==> config.mk <==
export PLATFORM = ihp-sg13g2
export DESIGN_NAME = match_controller
export DESIGN_NICKNAME = d
export VERILOG_FILES = /design/src/rtl/airhockey_pkg.sv /design/src/rtl/bcd_score_counter.sv /design/src/rtl/match_controller.sv
export SDC_FILE = /design/constraint.sdc
export NUM_CORES = 1
export LEC_CHECK = 0
export ABC_AREA = 1
export BUFFER_PORTS_ARGS = -buffer_cell sg13g2_buf_4
export CAP_MARGIN = 20
export CORE_MARGIN = 20
export CORE_UTILIZATION = 50
export DETAILED_ROUTE_END_ITERATION = 8
export PLACE_DENSITY = 0.78
export SLEW_MARGIN = 15
export SYNTH_ARGS = -nofsm -noshare
export SYNTH_HDL_FRONTEND = slang
export SYNTH_SLANG_ARGS = --single-unit
==> constraint.sdc <==
create_clock -name clk -period 1.6 [get_ports clk]
set_clock_uncertainty 0.1 [all_clocks]
set_input_delay 0.08 -clock clk [delete_from_list [all_inputs] [get_ports clk]]
set_output_delay 0.08 -clock clk [all_outputs]
set_load 0.03 [all_outputs]
==> src/rtl/airhockey_pkg.sv <==
// Shared types and constants for the air-hockey match sequencer.
// The PAUSE state exists only when MATCH_PAUSE_EN is defined.
package airhockey_pkg;

   typedef enum logic [2:0] {
      ST_IDLE  = 3'd0,
      ST_SERVE = 3'd1,
      ST_PLAY  = 3'd2,
      ST_GOAL  = 3'd3,
      ST_OVER  = 3'd4
`ifdef MATCH_PAUSE_EN
      , ST_PAUSE = 3'd5
`endif
   } state_e;

   localparam logic [1:0] WIN_NONE = 2'd0;
   localparam logic [1:0] WIN_P1   = 2'd1;
   localparam logic [1:0] WIN_P2   = 2'd2;

   localparam int unsigned BALL_CX = 315;
   localparam int unsigned BALL_CY = 230;

   typedef struct packed {
      logic [2:0] tens;
      logic [3:0] ones;
   } bcd_score_t;

   function automatic int unsigned bcd_value(input bcd_score_t s);
      return int'(s.tens) * 10 + int'(s.ones);
   endfunction

endpackage

==> src/rtl/bcd_score_counter.sv <==
// Two-digit BCD score register: synchronous clear, +1 with 9->0 carry,
// saturating at 79.
module bcd_score_counter
   import airhockey_pkg::*;
(
   input  logic       clk,
   input  logic       rst_n,
   input  logic       clr_i,
   input  logic       inc_i,
   output bcd_score_t score_o
);

   bcd_score_t score_q, score_d;

   always_comb begin
      score_d = score_q;
      if (clr_i) begin
         score_d = '0;
      end else if (inc_i) begin
         if (score_q.ones != 4'd9) begin
            score_d.ones = score_q.ones + 4'd1;
         end else if (score_q.tens != 3'd7) begin
            score_d.ones = 4'd0;
            score_d.tens = score_q.tens + 3'd1;
         end
      end
   end

   always_ff @(posedge clk or negedge rst_n) begin
      if (!rst_n) score_q <= '0;
      else        score_q <= score_d;
   end

   assign score_o = score_q;

endmodule

==> src/rtl/match_controller.sv <==
// Match sequencer: IDLE -> SERVE -> PLAY -> GOAL/OVER, BCD scoring, miss flash.
// Define MATCH_PAUSE_EN to add pause_btn and the PAUSE state.
module match_controller
   import airhockey_pkg::*;
#(
   parameter int unsigned WIN_SCORE    = 10,
   parameter int unsigned SERVE_FRAMES = 60,
   parameter int unsigned GOAL_FRAMES  = 63
) (
   input  logic       clk,
   input  logic       rst_n,
   input  logic       frame_tick,
   input  logic       start_btn,
`ifdef MATCH_PAUSE_EN
   input  logic       pause_btn,
`endif
   input  logic       goal_p1,
   input  logic       goal_p2,
   output logic       play_en,
   output logic       ball_reset,
   output logic       serve_dir,
   output logic       miss_flash,
   output logic [3:0] p1_ones,
   output logic [2:0] p1_tens,
   output logic [3:0] p2_ones,
   output logic [2:0] p2_tens,
   output logic [1:0] winner,
   output logic [2:0] state_o
);

   state_e     state_q;
   logic [7:0] cnt_q;
   logic       play_en_q, ball_reset_q, serve_dir_q, miss_flash_q;
   logic [1:0] winner_q;
   logic [2:0] start_sync_q;
   logic       start_evt;
   bcd_score_t p1_score, p2_score;
   logic       score_clr, p1_inc, p2_inc, p1_win, p2_win;

   // [0],[1] synchronise the pin; [2] is the previous synchronised level
   always_ff @(posedge clk or negedge rst_n) begin
      if (!rst_n) start_sync_q <= '0;
      else        start_sync_q <= {start_sync_q[1:0], start_btn};
   end
   assign start_evt = start_sync_q[1] & ~start_sync_q[2];

`ifdef MATCH_PAUSE_EN
   logic [2:0] pause_sync_q;
   logic       pause_evt;
   always_ff @(posedge clk or negedge rst_n) begin
      if (!rst_n) pause_sync_q <= '0;
      else        pause_sync_q <= {pause_sync_q[1:0], pause_btn};
   end
   assign pause_evt = pause_sync_q[1] & ~pause_sync_q[2];
`endif

   assign score_clr = start_evt & ((state_q == ST_IDLE) | (state_q == ST_OVER));
   assign p1_inc    = (state_q == ST_PLAY) & goal_p1 & ~goal_p2;
   assign p2_inc    = (state_q == ST_PLAY) & goal_p2 & ~goal_p1;
   assign p1_win    = (bcd_value(p1_score) + 1) == WIN_SCORE;
   assign p2_win    = (bcd_value(p2_score) + 1) == WIN_SCORE;

   bcd_score_counter u_p1_score (
      .clk    (clk),
      .rst_n  (rst_n),
      .clr_i  (score_clr),
      .inc_i  (p1_inc),
      .score_o(p1_score)
   );

   bcd_score_counter u_p2_score (
      .clk    (clk),
      .rst_n  (rst_n),
      .clr_i  (score_clr),
      .inc_i  (p2_inc),
      .score_o(p2_score)
   );

   // Outputs are set on each transition so they line up with the new state.
   always_ff @(posedge clk or negedge rst_n) begin
      if (!rst_n) begin
         state_q      <= ST_IDLE;
         cnt_q        <= '0;
         play_en_q    <= 1'b0;
         ball_reset_q <= 1'b1;
         serve_dir_q  <= 1'b1;
         miss_flash_q <= 1'b0;
         winner_q     <= WIN_NONE;
      end else begin
         case (state_q)
            ST_IDLE: begin
               play_en_q    <= 1'b0;
               ball_reset_q <= 1'b1;
               miss_flash_q <= 1'b0;
               if (start_evt) begin
                  winner_q <= WIN_NONE;
                  cnt_q    <= 8'(SERVE_FRAMES);
                  state_q  <= ST_SERVE;
               end
            end
            ST_SERVE: begin
               if (frame_tick) begin
                  if (cnt_q == 8'd1) begin
                     state_q      <= ST_PLAY;
                     play_en_q    <= 1'b1;
                     ball_reset_q <= 1'b0;
                  end else begin
                     cnt_q <= cnt_q - 8'd1;
                  end
               end
            end
            ST_PLAY: begin
               if (goal_p1 && goal_p2) begin
                  cnt_q        <= 8'(GOAL_FRAMES);
                  state_q      <= ST_GOAL;
                  play_en_q    <= 1'b0;
                  miss_flash_q <= 1'b1;
               end else if (goal_p1 || goal_p2) begin
                  serve_dir_q <= goal_p2;
                  play_en_q   <= 1'b0;
                  if ((goal_p1 && p1_win) || (goal_p2 && p2_win)) begin
                     winner_q     <= goal_p1 ? WIN_P1 : WIN_P2;
                     state_q      <= ST_OVER;
                     ball_reset_q <= 1'b1;
                  end else begin
                     cnt_q        <= 8'(GOAL_FRAMES);
                     state_q      <= ST_GOAL;
                     miss_flash_q <= 1'b1;
                  end
               end
`ifdef MATCH_PAUSE_EN
               else if (pause_evt) begin
                  state_q   <= ST_PAUSE;
                  play_en_q <= 1'b0;
               end
`endif
            end
            ST_GOAL: begin
               if (frame_tick) begin
                  if (cnt_q == 8'd1) begin
                     miss_flash_q <= 1'b0;
                     ball_reset_q <= 1'b1;
                     cnt_q        <= 8'(SERVE_FRAMES);
                     state_q      <= ST_SERVE;
                  end else begin
                     cnt_q <= cnt_q - 8'd1;
                  end
               end
            end
            ST_OVER: begin
               if (start_evt) begin
                  winner_q <= WIN_NONE;
                  cnt_q    <= 8'(SERVE_FRAMES);
                  state_q  <= ST_SERVE;
               end
            end
`ifdef MATCH_PAUSE_EN
            ST_PAUSE: begin
               if (pause_evt) begin
                  state_q   <= ST_PLAY;
                  play_en_q <= 1'b1;
               end
            end
`endif
            default: begin
               state_q      <= ST_IDLE;
               play_en_q    <= 1'b0;
               ball_reset_q <= 1'b1;
               miss_flash_q <= 1'b0;
            end
         endcase
      end
   end

   assign play_en    = play_en_q;
   assign ball_reset = ball_reset_q;
   assign serve_dir  = serve_dir_q;
   assign miss_flash = miss_flash_q;
   assign p1_ones    = p1_score.ones;
   assign p1_tens    = p1_score.tens;
   assign p2_ones    = p2_score.ones;
   assign p2_tens    = p2_score.tens;
   assign winner     = winner_q;
   assign state_o    = state_q;

endmodule

### After elaboration in Yosys (flattened, before gate mapping)

Cells that the tools add are included.
W data, S select, Z words.

* RAM bits: 0
* memory bits (read-only): 0
* bits in latches: 0
* register bits: 34
* memories kept: 0
* input port bits: 6
* logic and storage cells: 138
* output and inout port bits: 23

* reductions and logical operators: 28
* magnitude comparators: 0
* divide/modulo/power cells: 0
* add/sub/neg operators: 9
* bitwise operators: 14
* shift operators: 0
* multiplexer cells: 49
* eq/ne operators: 24
* multipliers: 2

Operators by type and width (count)
* $mux W8: 8
* $mux W7: 6
* $pmux W8 S4: 1
* $mux W3: 10
* $add A8 B1 Y9 const B: 2
* $eq A9 B4 Y1 const B: 2
* $add A7 B4 Y8: 2
* $ne A2 B2 Y1 const B: 8
* $mul A3 B3 Y6 const B: 2
* $mux W1: 12
* $pmux W3 S4: 1
* $mux W2: 5
* $reduce_and A5 Y1: 2
* $reduce_bool A2 Y1: 5
* $ne A3 B3 Y1 const B: 3
* $reduce_and A3 Y1: 3
* $add A4 B1 Y4 const B: 2
* $eq A8 B1 Y1 const B: 1
* $mux W4: 2
* $ne A4 B4 Y1 const B: 2
* $reduce_and A8 Y1: 1
* $sub A8 B1 Y8 const B: 1
* $not A1 Y1: 7
* $reduce_and A7 Y1: 1
* 20 further kinds: 37

### Depth between registers and ports, before layout

Gate-level depths: netlist (run 1).

* depth after elaboration: 10
* gate-level depth with buffers: 10
* gate-level depth less buffers: 10

### By module

Synthesis (run 1) repeated with hierarchy kept, for this count alone.

* cells, all modules: 312
* area total of the unflattened synthesis: 3842.9 µm²

Modules (own cells, without submodules)
* match_controller: sequential area each 979.8 µm², cells an instance 190, instances 1, area an instance 2293.4 µm²
* bcd_score_counter: sequential area each 342.9 µm², cells an instance 61, instances 2, area an instance 774.7 µm²

### Worst setup path before layout (run 1)

OpenSTA, ideal clock, no wires.

* path type: reg-to-reg
* start: reg state_q[1] (netlist: state_o[1])
* end: reg u_p2_score.score_q (netlist bit u_p2_score.score_o[0])
* cell stages (with the launch flop): 9
* required time: 1.380 ns
* slack: 0.352 ns
* period minus slack after synthesis: 1.248 ns
* setup time: 0.120 ns
* path buffers: 1
* arrival time: 1.028 ns
* cell sequence: dfrbpq_1 inv_2 nor3_2 nand2_2 o21ai_1 buf_4 nand2_2 nand2_1 nand2_1

* cells in the longest elaborated chain, start to end: 5
* elaborated cells between the ends (all ways): 11
* those cells by class: 2 x eq/ne; 1 x mux; 4 x bitwise; 4 x reduce/logical

Ends and longest elaborated chain
* start: declaration: line match_controller.sv:31 `state_e state_q;`
* start signal: assignment: line match_controller.sv:82 `state_q <= ST_IDLE;`
* start signal: assignment: line match_controller.sv:98 `state_q <= ST_SERVE;`
* start signal: assignment: line match_controller.sv:104 `state_q <= ST_PLAY;`
* $eq A3 B3 Y1, or another cell as far along: line match_controller.sv:57 `assign score_clr = start_evt & ((state_q == ST_IDLE) | (state_q == ST_OVER));`
* $or A1 B1 Y1 / $and A1 B1 Y1 (equally long branches): line match_controller.sv:57, match_controller.sv:59
* $and A1 B1 Y1, on equally long branches: line match_controller.sv:57, match_controller.sv:59
* $reduce_bool A3 Y1 (no source line) / $reduce_bool A2 Y1 (equally long branches)
* $reduce_and A2 Y1 (no source line)
* end signal: assignment: line bcd_score_counter.sv:31 `else score_q <= score_d;`
* end: declaration: line bcd_score_counter.sv:13 `bcd_score_t score_q, score_d;`

Several ways; a longest one is shown, not always the timed one.
A chain may end at the register's enable or synchronous reset.

### Worst setup path after layout (run 1)

* start: reg state_q[0] (netlist: state_o[0])
* end: reg u_p1_score.score_q (netlist bit u_p1_score.score_o[6])

* cells in the longest elaborated chain, start to end: 5
* elaborated cells between the ends (all ways): 12
* those cells by class: 3 x eq/ne; 1 x mux; 4 x bitwise; 4 x reduce/logical

Ends and longest elaborated chain (line)
* $eq A3 B3 Y1, or another cell as far along: match_controller.sv:57
* $or A1 B1 Y1 / $and A1 B1 Y1 (equally long branches): match_controller.sv:57, match_controller.sv:58
* $and A1 B1 Y1, on equally long branches: match_controller.sv:57, match_controller.sv:58
* $ne A2 B2 Y1 (no source line) / $reduce_bool A2 Y1 (equally long branches)
* $reduce_and A3 Y1 (no source line)
* end signal: assignment: bcd_score_counter.sv:31
* end: declaration: bcd_score_counter.sv:13

Several ways; a longest one is shown, not always the timed one.

==> metrics.csv, run 1 <==
metric;value;unit
outcome;finished clean;
worst-skew pair later-pin latency;0.23;ns
Reg-to-Reg End;u_p1_score.score_o[6]$_DFFE_PN0P_;
TAP cells;0;
commonest cells after routing, fill and taps aside;nand2_1, buf_4, dfrbpq_1;
R2R setup slack;0.17;ns
drt first-iter violations;75;
RSZ-0062 raised after global routing;no;
clk slew on worst S/H paths;0.04;ns
CP Data Required Time;1.60;ns
Slew @ Worst Pin;0.437;ns
largest family of logic cells by synthesized area;simple AND/OR/NAND/NOR gates;
Area growth syn-to-layout;17.3;%
Compound-Gate Fraction of Synth Area;6.09;%
CTS tree;done;
layout cell share with drive strength beyond 1;15.5;%
commonest non-fill, non-tap cell in the layout;nand2_1;
Leak;0.195;uW
FF+latch count, synth;34;
setup total negative slack;0;ns
Place WS;0.197;ns
Synth top area share;44.7;%
Metal4 routed WL;153;um
CP endpoint kind;register;
post-synthesis sequential area ratio;44.7;%
CTS buffer count;9;
die height;126;um
Critical Path Source;state_o[0]$_DFFE_PN0P_;
cells after synthesis;289;
# diodes;0;
vias in the first global route;1922;
kind of critical path;reg -> reg;
htree depth;3;
Post-CTS Setup Bufs;0;
Final Wtd Congestion;0.484;
WL Metal2;3300;um
period utilisation layout;89.1;%
CP max stage cell;dfrbpq_1;
simple logic cell fraction of the synthesized area;42.1;%
Post-CTS Hold Fix Bufs;2;
Worst setup SP type;register;
Die Area;15900;sq um
synth warn;1;
starting density of the core;52.1;%
Metal3 wire length;2850;um
number of max-slew violations in the final report;0;
Max-slew headroom;82.6;%
WL/cell;18.4;um
syn_nets;295;
Fmax;701;MHz
Mean Syn Cell Area;12.9;sq um
final hold violation count;0;
Gates resized, CTS repair;0;
num rows;22;
Core ar.;7150;sq um
Vias;1910;
setup violators final;0;
mux cell area share after synthesis;0;%
via-per-instance ratio;5.58;
CP Cell Sequence;nor2_2 -> nand3b_1 -> buf_1 -> nand2b_1 -> nor2b_1 -> nand2_2 -> o21ai_1;
Hold Path Sink;serve_dir$_DFFE_PN1P_;
library cells used by synthesis;21;
top post-synthesis cells by area;dfrbpq_1, nand2_1, nor2_1;
max-fanout violation count;0;
detailed-route DRC error count;0;
Worst Path Arrival;1.43;ns
DIE WIDTH;126;um
DP HPWL;4980;um
initial antenna violation count;0;
Hold Path Depth;4;
fin crit period;1.43;ns
IO Port Bufs;28;
1st-pass router iterations;4;
gr ovfl total;0;
CTS Buffer Depth;2;
Final nets;344;
startpoint of the worst hold path;goal_p2;
Post-DRT Antenna Nets;0;
Mapped Area;3720;sq um
MaxCap Viol Count;0;
slowest stage delay, CP;0.26;ns
first-pass GRT wire length;10500;um
CP max FO;7;
DR top layer;Metal4;
final worst setup slack;0.174;ns
GRT Util Overall;5.86;%
Root Driver;buf_4;
Crit Reg-Reg Startpoint;state_o[0]$_DFFE_PN0P_;
VDD IR-drop max;10500;uV
IO Pins;29;
Cell Pwr Density;815;nW/um^2
# clock sinks;34;
worst hold path type;in -> reg;
largest net degree at the start of global routing;9;
xor-xnor portion of the synthesized cell area;1.95;%
final wirelength;6310;um
largest area contributor in the synthesized netlist;dfrbpq_1;
worst r2r path cells;7;
==> worst max path at each step <==
stage / end / slack [ns] / cells after the start
3_3_place_gp: u_p1_score.score_o[6]$_DFFE_PN0P_ / 0.22 / 7
5_1_grt: u_p1_score.score_o[0]$_DFFE_PN0P_ / 0.04 / 9
4_1_cts: u_p1_score.score_o[6]$_DFFE_PN0P_ / 0.19 / 7
6_report: u_p1_score.score_o[6]$_DFFE_PN0P_ / 0.17 / 7
3_5_place_dp: u_p1_score.score_o[4]$_DFFE_PN0P_ / 0.20 / 8
2_1_floorplan: u_p2_score.score_o[0]$_DFFE_PN0P_ / 0.35 / 8
==> routing by layer <==
metal,vias to the layer above,track usage (%)
Metal2,828,14.9
Metal1,1042,-
Metal5,-,0
Metal3,40,9.27
Metal4,0,0
==> sequential cells by signal (all words and copies together) (netlist names) <==
signal and flops:
start_sync_q 3, play_en 1, ball_reset 1, u_p1_score.score_o 7, winner 2, u_p2_score.score_o 7, miss_flash 1, state_o 3
serve_dir 1, cnt_q 8
==> where the power goes <==
| group | total [uW] | switching [uW] | internal, uW |
|---|---|---|---|
| clock network | 420 | 203 | 217 |
| registers | 1770 | 197 | 1570 |
| logic | 1370 | 815 | 558 |
==> kinds of logic (layout without fill, tap and decap cells) <==
kind of cell	after synthesis	in the layout
AOI/OAI and AO/OA	25	25
xor gates and xnor gates	5	5
buffers and inverters	31	84
DFF	34	34
and+or+nand+nor	194	194
==> layout make-up <==
class / count / area (sq um)
inverter: 29 / 161
multi-input combinational: 224 / 1870
clock inverter: 6 / 32.7
timing repair buffer: 40 / 512
clock buffer: 9 / 131
fill: 394 / 2780
sequential: 34 / 1670
==> critical path, delay by kind of cell (launching register included) <==
| family | cells | cell delay (ns) |
|---|---|---|
| flops | 1 | 0.26 |
| simple gates | 5 | 0.68 |
| compound gates | 1 | 0.08 |
| buf+inv | 1 | 0.19 |
==> cell usage after synthesis <==
cell        n
nand3b_1    1
o21ai_1    12
buf_4       2
nand2b_2    1
inv_2       2
dfrbpq_1   34
nor3_1      6
nor2b_2     1
nand2_1   106
nand3_1    21
nor3_2      2
nor2_1     31
xnor2_1     5
nand2b_1    9
nor2_2      2
nor2b_1     2
nand4_1     2
and3_1      2
inv_1      27
nand2_2     8
a21oi_1    13
==> metrics by stage <==
| step | instance area (sq um) | util [%] | hold slack (ns) | std cells | power (uW) |
|---|---|---|---|---|---|
| 2_1_floorplan | 3720 | - | 0.0122 | 289 | 2690 |
| 3_3_place_gp | 4170 | 58.4 | 0.0718 | 325 | 3130 |
| 3_5_place_dp | 4170 | 58.4 | 0.0719 | 325 | 3160 |
| 4_1_cts | 4370 | 61.1 | 0.00617 | 342 | 3590 |
| 5_1_grt | 4370 | 61.1 | 0.0142 | 342 | 3810 |
| 6_report | 4370 | 61.1 | 0.0171 | 342 | 3560 |
No activity file was read; power rests on OpenSTA's default activity.
==> inputs of run 2 (changes only) <==
--- a/config.mk
+++ b/config.mk
@@ -9,9 +9,9 @@
 export BUFFER_PORTS_ARGS = -buffer_cell sg13g2_buf_4
 export CAP_MARGIN = 20
 export CORE_MARGIN = 20
-export CORE_UTILIZATION = 50
+export CORE_UTILIZATION = 58
 export DETAILED_ROUTE_END_ITERATION = 8
-export PLACE_DENSITY = 0.78
+export PLACE_DENSITY_LB_ADDON = 0.3
 export SLEW_MARGIN = 15
 export SYNTH_ARGS = -nofsm -noshare
 export SYNTH_HDL_FRONTEND = slang
==> metrics.csv, run 2 (synthesized netlist as in run 1, its figures left out) <==
metric;value;unit;change
VDD IR-drop max;4740;uV;-55%
Cell Pwr Density;819;nW/um^2;+0.53%
Post-CTS Setup Bufs;0;;unchanged
num rows;20;;-9.1%
commonest cells after routing, fill and taps aside;nand2_1, buf_4, dfrbpq_1;;
WL/cell;18.6;um;+0.74%
CP endpoint kind;register;;
Finished Cell Area;4360;sq um;-0.17%
IO Pins;29;;unchanged
Vias;1876;;-1.8%
IO Port Bufs;28;;unchanged
FILL cells;289;;-27%
Max-slew headroom;88.6;%;+6.0 points
CTS tree;done;;
max reg flops;8;;unchanged
Multi-input gate area;1870;sq um;unchanged
worst-skew pair later-pin latency;0.22;ns;about the same
CP Data Required Time;1.60;ns;about the same
clock group share of total power;11.9;%;about the same
vias in the first global route;1880;;-2.2%
outcome;finished clean;;
Root Driver;buf_4;;
drt first-iter violations;82;;+9.3%
gr ovfl total;0;;unchanged
max-fanout violation count;0;;unchanged
Core ar.;6020;sq um;-16%
TAP cells;0;;unchanged
RSZ-0062 raised after global routing;no;;
fin crit period;1.40;ns;-0.0250 ns
Worst setup SP type;register;;
GRT Util Overall;6.57;%;+0.70 points
commonest non-fill, non-tap cell in the layout;nand2_1;;
die height;120;um;-4.9%
Post-DRT Antenna Nets;0;;unchanged
# diodes;0;;unchanged
number of max-slew violations in the final report;0;;unchanged
period utilisation layout;87.5;%;-1.6 points
Slew @ Worst Pin;0.287;ns;-0.151 ns
Fmax;714;MHz;+1.8%
CTS Buffer Depth;2;;unchanged
starting density of the core;61.8;%;+9.7 points
Seq pwr share;49.4;%;-0.2 points
final hold violation count;0;;unchanged
kind of critical path;reg -> reg;;
Hold Worst Slack;0.0311;ns;+0.0139 ns
Final Wtd Congestion;0.490;;+1.4%
Die Area;14400;sq um;-9.5%
cell area after placement;4170;sq um;-0.17%
fin cells;341;;-0.29%
MaxCap Viol Count;0;;unchanged
first-pass GRT wire length;10600;um;+0.75%
largest net degree at the start of global routing;9;;unchanged
switching pwr;1230;uW;+1.1%
DP HPWL;4990;um;+0.14%
clk slew on worst S/H paths;0.04;ns;about the same
detailed-route DRC error count;0;;unchanged
CP max FO;8;;+1
htree depth;3;;unchanged
Placed Cells;324;;-0.31%
Leak;0.129;uW;-34%
Pint;2350;uW;about the same
final worst setup slack;0.199;ns;+0.0250 ns
initial antenna violation count;0;;unchanged
CTS buffer count;9;;unchanged
worst hold path type;in -> reg;;
Worst Path Arrival;1.41;ns;-0.02 ns
Place WS;0.204;ns;+0.00670 ns
setup total negative slack;0;ns;unchanged
via-per-instance ratio;5.50;;-1.5%
# clock sinks;34;;unchanged
1st-pass router iterations;4;;unchanged
DIE WIDTH;120;um;-4.9%
Reg area;1670;sq um;unchanged
Comb power frac;38.7;%;+0.2 points
final wirelength;6330;um;+0.44%
Area growth syn-to-layout;17.2;%;
register with the most flip-flops;cnt_q;;
layout cell share with drive strength beyond 1;15.5;%;+0.045 points
switch share;34.4;%;+0.26 points
setup violators final;0;;unchanged
Final nets;343;;-0.29%
==> run 2: metrics by stage <==
step | power, uW | util (%)
2_1_floorplan | 2690 | -
3_3_place_gp | 3130 | 69.2
3_5_place_dp | 3160 | 69.2
4_1_cts | 3590 | 72.4
5_1_grt | 3810 | 72.4
6_report | 3570 | 72.4
==> run 2: power groups by stage <==
stage               clock [uW]  sequential [uW]  combinational [uW]
CTS                        433             1770                1390
global route               472             1790                1550
floorplan                    0             1890                 805
global placement             0             1770                1360
finish                     427             1760                1380
detailed placement           0             1780                1380
==> run 2: routing by layer <==
layer,vias up,wire [um],global-route usage (%)
Metal5,-,0,0
Metal4,0,126,0
Metal3,26,2910,10.4
Metal2,814,3300,16.6
Metal1,1036,-,-
==> run 2: final cells by class <==
| type | count | share of cell area [%] |
|---|---|---|
| Clock buffer | 9 | 3.00 |
| Clock inverter | 6 | 0.749 |
| Inverter | 29 | 3.70 |
| Multi-Input combinational cell | 224 | 42.8 |
| Sequential cell | 34 | 38.2 |
| Timing Repair Buffer | 39 | 11.6 |
==> run 2: repair_timing <==
item | CTS | global route
hold endpoints to repair | 3 | 0
resized for setup | 0 | 0
hold buffers | 2 | 0
==> run 2: path summary, 6_finish.rpt <==
path / startpoint / to / slack (ns) / cells after the start
max reg2reg: state_o[0]$_DFFE_PN0P_ / u_p2_score.score_o[5]$_DFFE_PN0P_ / 0.20 / 8
min in group asynchronous: rst_n / play_en$_DFFE_PN0P_ / 0.32 / 2
max in group asynchronous: rst_n / state_o[0]$_DFFE_PN0P_ / 0.75 / 3
min reg2reg: start_sync_q[0]$_DFF_PN0_ / start_sync_q[1]$_DFF_PN0_ / 0.09 / 0
min: goal_p2 / serve_dir$_DFFE_PN1P_ / 0.03 / 4
max: state_o[0]$_DFFE_PN0P_ / u_p2_score.score_o[5]$_DFFE_PN0P_ / 0.20 / 8
==> run 2: worst max-delay path, cell delays in order (launching register included) <==
cell and delay (ns):
dfrbpq_1 0.25, nor2_2 0.11, nand3b_1 0.16, buf_1 0.18
nand2b_1 0.10, nor2b_1 0.20, nand2_2 0.09, nand2_1 0.05
nand2_1 0.05
